===== src/rtl/spi_pkg.sv =====
// Shared definitions for the SPI full-duplex master:
// FSM state encoding and the default sclk divider.
package spi_pkg;

    localparam int unsigned SPI_CLK_DIV = 4;

    localparam logic [1:0] ST_IDLE = 2'd0;
    localparam logic [1:0] ST_XFER = 2'd1;
    localparam logic [1:0] ST_DONE = 2'd2;

endpackage


===== src/rtl/spi_clk_gen.sv =====
// sclk generator: toggles sclk every CLK_DIV clk cycles while enabled,
// with one-clk strobes on the edges where sclk rises or falls.
module spi_clk_gen
    import spi_pkg::*;
#(
    parameter int unsigned CLK_DIV = SPI_CLK_DIV
) (
    input  logic clk_i,
    input  logic rst_ni,
    input  logic en_i,
    output logic sclk_o,
    output logic rise_o,
    output logic fall_o
);

    logic [7:0] div_q, div_d;
    logic       sclk_q, sclk_d;
    logic       tick;

    assign tick   = en_i && (div_q == 8'(CLK_DIV - 1));
    assign rise_o = tick && !sclk_q;
    assign fall_o = tick && sclk_q;
    assign sclk_o = sclk_q;

    always_comb begin
        div_d  = div_q;
        sclk_d = sclk_q;
        if (!en_i) begin
            div_d  = 8'd0;
            sclk_d = 1'b0;
        end else if (tick) begin
            div_d  = 8'd0;
            sclk_d = ~sclk_q;
        end else begin
            div_d = div_q + 8'd1;
        end
    end

    always_ff @(posedge clk_i or negedge rst_ni) begin
        if (!rst_ni) begin
            div_q  <= 8'd0;
            sclk_q <= 1'b0;
        end else begin
            div_q  <= div_d;
            sclk_q <= sclk_d;
        end
    end

endmodule


===== src/rtl/spi_full_duplex.sv =====
// SPI master, mode 1 (CPOL=0, CPHA=1), one byte per transfer,
// full duplex: shifts data out on sclk rise and miso in on sclk fall.
module spi_full_duplex
    import spi_pkg::*;
#(
    parameter int unsigned CLK_DIV = SPI_CLK_DIV
) (
    input  logic       clk,
    input  logic       rst,
    input  logic [7:0] data,
    input  logic       tx_en,
    input  logic       miso,
    output logic       mosi,
    output logic       sclk,
    output logic       cs,
    output logic [7:0] dout,
    output logic       done_rx
);

    logic [1:0] state_q, state_d;
    logic [7:0] tx_q, tx_d;
    logic [7:0] rx_q, rx_d;
    logic [7:0] dout_q, dout_d;
    logic [2:0] bit_q, bit_d;
    logic       cs_q, cs_d;
    logic       mosi_q, mosi_d;
    logic       done_q, done_d;
    logic       gen_en, sclk_rise, sclk_fall;

    assign gen_en = (state_q == ST_XFER);

    spi_clk_gen #(
        .CLK_DIV(CLK_DIV)
    ) u_clk_gen (
        .clk_i (clk),
        .rst_ni(rst),
        .en_i  (gen_en),
        .sclk_o(sclk),
        .rise_o(sclk_rise),
        .fall_o(sclk_fall)
    );

    always_comb begin
        state_d = state_q;
        tx_d    = tx_q;
        rx_d    = rx_q;
        dout_d  = dout_q;
        bit_d   = bit_q;
        cs_d    = cs_q;
        mosi_d  = mosi_q;
        done_d  = 1'b0;
        unique case (1'b1)
            (state_q == ST_IDLE): begin
                cs_d   = 1'b1;
                mosi_d = 1'b0;
                bit_d  = 3'd0;
                if (tx_en) begin
                    state_d = ST_XFER;
                    tx_d    = data;
                    rx_d    = 8'h00;
                    cs_d    = 1'b0;
                end
            end
            (state_q == ST_XFER): begin
                if (sclk_rise) begin
                    mosi_d = tx_q[7];
                    tx_d   = {tx_q[6:0], 1'b0};
                end
                // The 8th falling edge closes the byte.
                if (sclk_fall) begin
                    rx_d  = {rx_q[6:0], miso};
                    bit_d = bit_q + 3'd1;
                    if (bit_q == 3'd7) begin
                        state_d = ST_DONE;
                    end
                end
            end
            (state_q == ST_DONE): begin
                dout_d  = rx_q;
                done_d  = 1'b1;
                cs_d    = 1'b1;
                mosi_d  = 1'b0;
                state_d = ST_IDLE;
            end
            default: begin
                state_d = ST_IDLE;
            end
        endcase
    end

    always_ff @(posedge clk or negedge rst) begin
        if (!rst) begin
            state_q <= ST_IDLE;
            tx_q    <= 8'h00;
            rx_q    <= 8'h00;
            dout_q  <= 8'h00;
            bit_q   <= 3'd0;
            cs_q    <= 1'b1;
            mosi_q  <= 1'b0;
            done_q  <= 1'b0;
        end else begin
            state_q <= state_d;
            tx_q    <= tx_d;
            rx_q    <= rx_d;
            dout_q  <= dout_d;
            bit_q   <= bit_d;
            cs_q    <= cs_d;
            mosi_q  <= mosi_d;
            done_q  <= done_d;
        end
    end

    assign mosi    = mosi_q;
    assign cs      = cs_q;
    assign dout    = dout_q;
    assign done_rx = done_q;

endmodule


===== config.mk =====
export PLATFORM = ihp-sg13g2
export DESIGN_NAME = spi_full_duplex
export DESIGN_NICKNAME = d
export VERILOG_FILES = /design/src/rtl/spi_pkg.sv /design/src/rtl/spi_clk_gen.sv /design/src/rtl/spi_full_duplex.sv
export SDC_FILE = /design/constraint.sdc
export NUM_CORES = 1
export LEC_CHECK = 0
export BUFFER_PORTS_ARGS = -buffer_cell sg13g2_buf_2
export CORE_UTILIZATION = 55
export CTS_CLUSTER_SIZE = 4
export DETAILED_ROUTE_END_ITERATION = 6
export PLACE_DENSITY_LB_ADDON = 0.25
export SLEW_MARGIN = 20
export SYNTH_ARGS = -nofsm -noshare
export SYNTH_HDL_FRONTEND = slang
export SYNTH_SLANG_ARGS = --single-unit

===== constraint.sdc =====
create_clock -name clk -period 1.59 [get_ports clk]
set_clock_uncertainty 0.1 [all_clocks]
set_input_delay 0.318 -clock clk [delete_from_list [all_inputs] [get_ports clk]]
set_output_delay 0.318 -clock clk [all_outputs]
set_load 0.005 [all_outputs]

==> metrics.txt <==
status=finished, final reports clean; max frequency=approximately 720 MHz; Resize count post-CTS=0; CTS sink count=41; sequential power share=around 67%; Post-Layout Cell Count=roughly 200; synth warn=1; Power, Total=approximately 2.7 mW; Int Power=2.16 mW; Switching Share=approximately a fifth; synthesized instance count=approximately 150; Critical Path, Cell by Cell=nor4_2 > and3_2 > and3_1 > mux2_1; Detail Route Antenna Nets=0; pre-CTS WS=0.216 ns; Critical Path End Type=flop; Slowest Stage Delay on Critical Path=around 0.27 ns; Final Slew Violations=0; Setup crit start kind=flop; worst-skew pair later-pin latency=around 0.23 ns; switching power=a little over 500 uW; count of cell types in the netlist=24; CTS Buffer Depth=2; P_leak=roughly 160 nW; Worst-path clk slew=around 0.050 ns; max-fanout violation count=0; critical path arrival=1.40 ns; RSZ-0062 raised after global routing=no; CTS root buf=buf_4; setup TNS=0 ns; crit-path max FO=8; Post-CTS Setup Repair Bufs=0; Rows=20; Starting Density=a little under three fifths; hold buffers post-CTS=0; Synth Net Count=163; clock share of power=17.3%; combinational share of power=between 10% and 20%; NumNets Final=between 200 and 250; total grt overflow=0; CP Data Required Time=around 1.6 ns; period utilization=87.2%; Die Y=113 um; first-pass GRT wire length=7.50 mm; Vias=approximately 1100; sequential-to-total area share from yosys stat=approximately three fifths; hold_ws=between 0.15 and 0.2 ns; Area Growth Syn to Fin=11.3%; minimum clock period=about 1.4 ns; critical path type=flop to flop; buffers and inverters on the worst path=0; family with the most delay on the worst path=simple AND/OR/NAND/NOR gates; Fillers=about 280; IO Port Bufs=23; Netlist Area Pre-Place=between 3000 and 4000 um2; DR DRC count=0; final instance area=roughly 3700 um2; fin util=63.7%; GRT Util Overall=under 10%; Worst Max-Slew Pin Slew=0.236 ns; Tap Count=0; HPWL Detailed=3.47 mm; die area=12800 um2; CP max-delay cell=and3_1; Inserted Diodes=0; GPL Wtd Cong=0.454; CTS tree=done; final setup margin=between 0.2 and 0.25 ns; Placed Cells=between 150 and 200; H-tree depth=3; Hold Fails Final Rpt=0; Setup-failing EPs final=0; initial antenna violation count=0; worst vdd ir=~16 mV; Hold Crit Class=input pin to flop; Chip Width=between 100 and 150 um; vias in the first global route=about 1200; Avg Cell Area, Syn=between 20 and 25 um2; DP Area=3580 um2; Slew Limit Headroom=roughly nine tenths; synthesized flop and latch total=roughly 40; drt wl/cell=24.0 um; Power Density=slightly above 700 nW/um2; IO Count=24; drt first pass iters=4; via/cell ratio=5.82; Initial DRC Count=59; CTS Buf Count=9; layout cell share with drive strength beyond 1=17.4%; final wirelength=around 4.7 mm; largest net degree at the start of global routing=9; Core ar.=about 6000 um2; # Max-Cap Violations=0
==> path summary, 6_finish.rpt <==
path / slack (ns) / startpoint / depth (start not counted) / endpoint
max: 0.20 / u_clk_gen.div_q[4] / 4 / rx_q[5]
min: 0.15 / data[0] / 3 / tx_q[0]
max reg2reg: 0.20 / u_clk_gen.div_q[4] / 4 / rx_q[5]
min reg2reg: 0.20 / u_clk_gen.div_q[0] / 1 / u_clk_gen.div_q[0]
max in group asynchronous: 0.86 / rst / 2 / u_clk_gen.div_q[6]
min in group asynchronous: 0.22 / rst / 1 / rx_q[2]
==> power groups by stage <==
stage / sequential (mW) / combinational, mW / clock [mW]
6_report: 1.80 / 0.416 / 0.462
3_3_place_gp: 1.81 / 0.399 / 0
4_1_cts: 1.80 / 0.421 / 0.472
2_1_floorplan: 1.78 / 0.352 / 0
5_1_grt: 1.81 / 0.467 / 0.516
3_5_place_dp: 1.81 / 0.420 / 0
==> kinds of logic (layout without fill, tap and decap cells) <==
| group | Yosys count | count (layout) | share of synthesized area (%) |
|---|---|---|---|
| buf+inv | 12 | 56 | 3.29 |
| compound gates | 6 | 6 | 1.94 |
| flops | 41 | 41 | 59.7 |
| simple gates | 53 | 53 | 14.9 |
| xor+xnor | 8 | 8 | 3.45 |
| mux | 31 | 31 | 16.7 |
==> worst reg2reg max path, stage delays in order (launching register included) <==
cell      delay (ns)
dfrbpq_1        0.22
nor4_2          0.24
and3_2          0.23
and3_1          0.27
mux2_1          0.21
==> flip-flops by register name, indices dropped and copies added, names as in the netlist <==
name,flops
done_rx,1
u_clk_gen.div_q,8
rx_q,8
cs,1
tx_q,8
u_clk_gen.sclk_o,1
state_q,2
dout,8
mosi,1
bit_q,3
==> layer usage <==
metal	track usage [%]	share of wire [%]	routed length, um	vias up
Metal1	-	-	-	633
Metal2	15.0	57	2650	492
Metal3	8.11	42	1970	10
Metal4	0	1.2	57	0
Metal5	0	0	0	-
==> cells in the final DEF (no fill, tap or decap), drive strengths merged, types with 3 or more instances in the layout <==
cell type / instances
a21o: 3
and2: 4
and3: 4
buf: 44
dfrbpq: 41
inv: 12
mux2: 31
nand2: 6
nand3: 5
nand4: 4
nor2: 12
nor2b: 8
xnor2: 4
xor2: 4
==> cell type report <==
class / count / area, um2 / area share, %
clock buffers: 9 / 131 / 3.49
repair buffers: 35 / 296 / 7.90
multi-input cells: 98 / 1240 / 33.2
clock inverters: 7 / 38.1 / 1.02
flip-flops and latches: 41 / 2010 / 53.6
inverters: 5 / 27.2 / 0.727
==> synth_stat cells <==
| library cell | count | area share, % |
|---|---|---|
| and4_1 | 2 | 0.86 |
| nand3_1 | 5 | 1.3 |
| nor2_1 | 12 | 2.6 |
| nor4_2 | 1 | 0.65 |
| xor2_1 | 4 | 1.7 |
| a21oi_1 | 1 | 0.27 |
| buf_1 | 5 | 1.1 |
| or2_1 | 1 | 0.27 |
| dfrbpq_1 | 41 | 60 |
| nor2b_1 | 8 | 2.2 |
| a21o_1 | 3 | 1.1 |
| nand2b_1 | 2 | 0.54 |
| and3_1 | 3 | 1.1 |
| nor3_1 | 2 | 0.54 |
| or3_1 | 2 | 0.76 |
| and3_2 | 1 | 0.38 |
| mux2_1 | 31 | 17 |
| o21ai_1 | 2 | 0.54 |
| xnor2_1 | 4 | 1.7 |
| nand2_1 | 6 | 1.3 |
| and2_1 | 4 | 1.1 |
| nand4_1 | 4 | 1.3 |
| inv_1 | 5 | 0.81 |
| buf_8 | 2 | 1.4 |
Note: power is estimated with default switching activity, not from simulation.
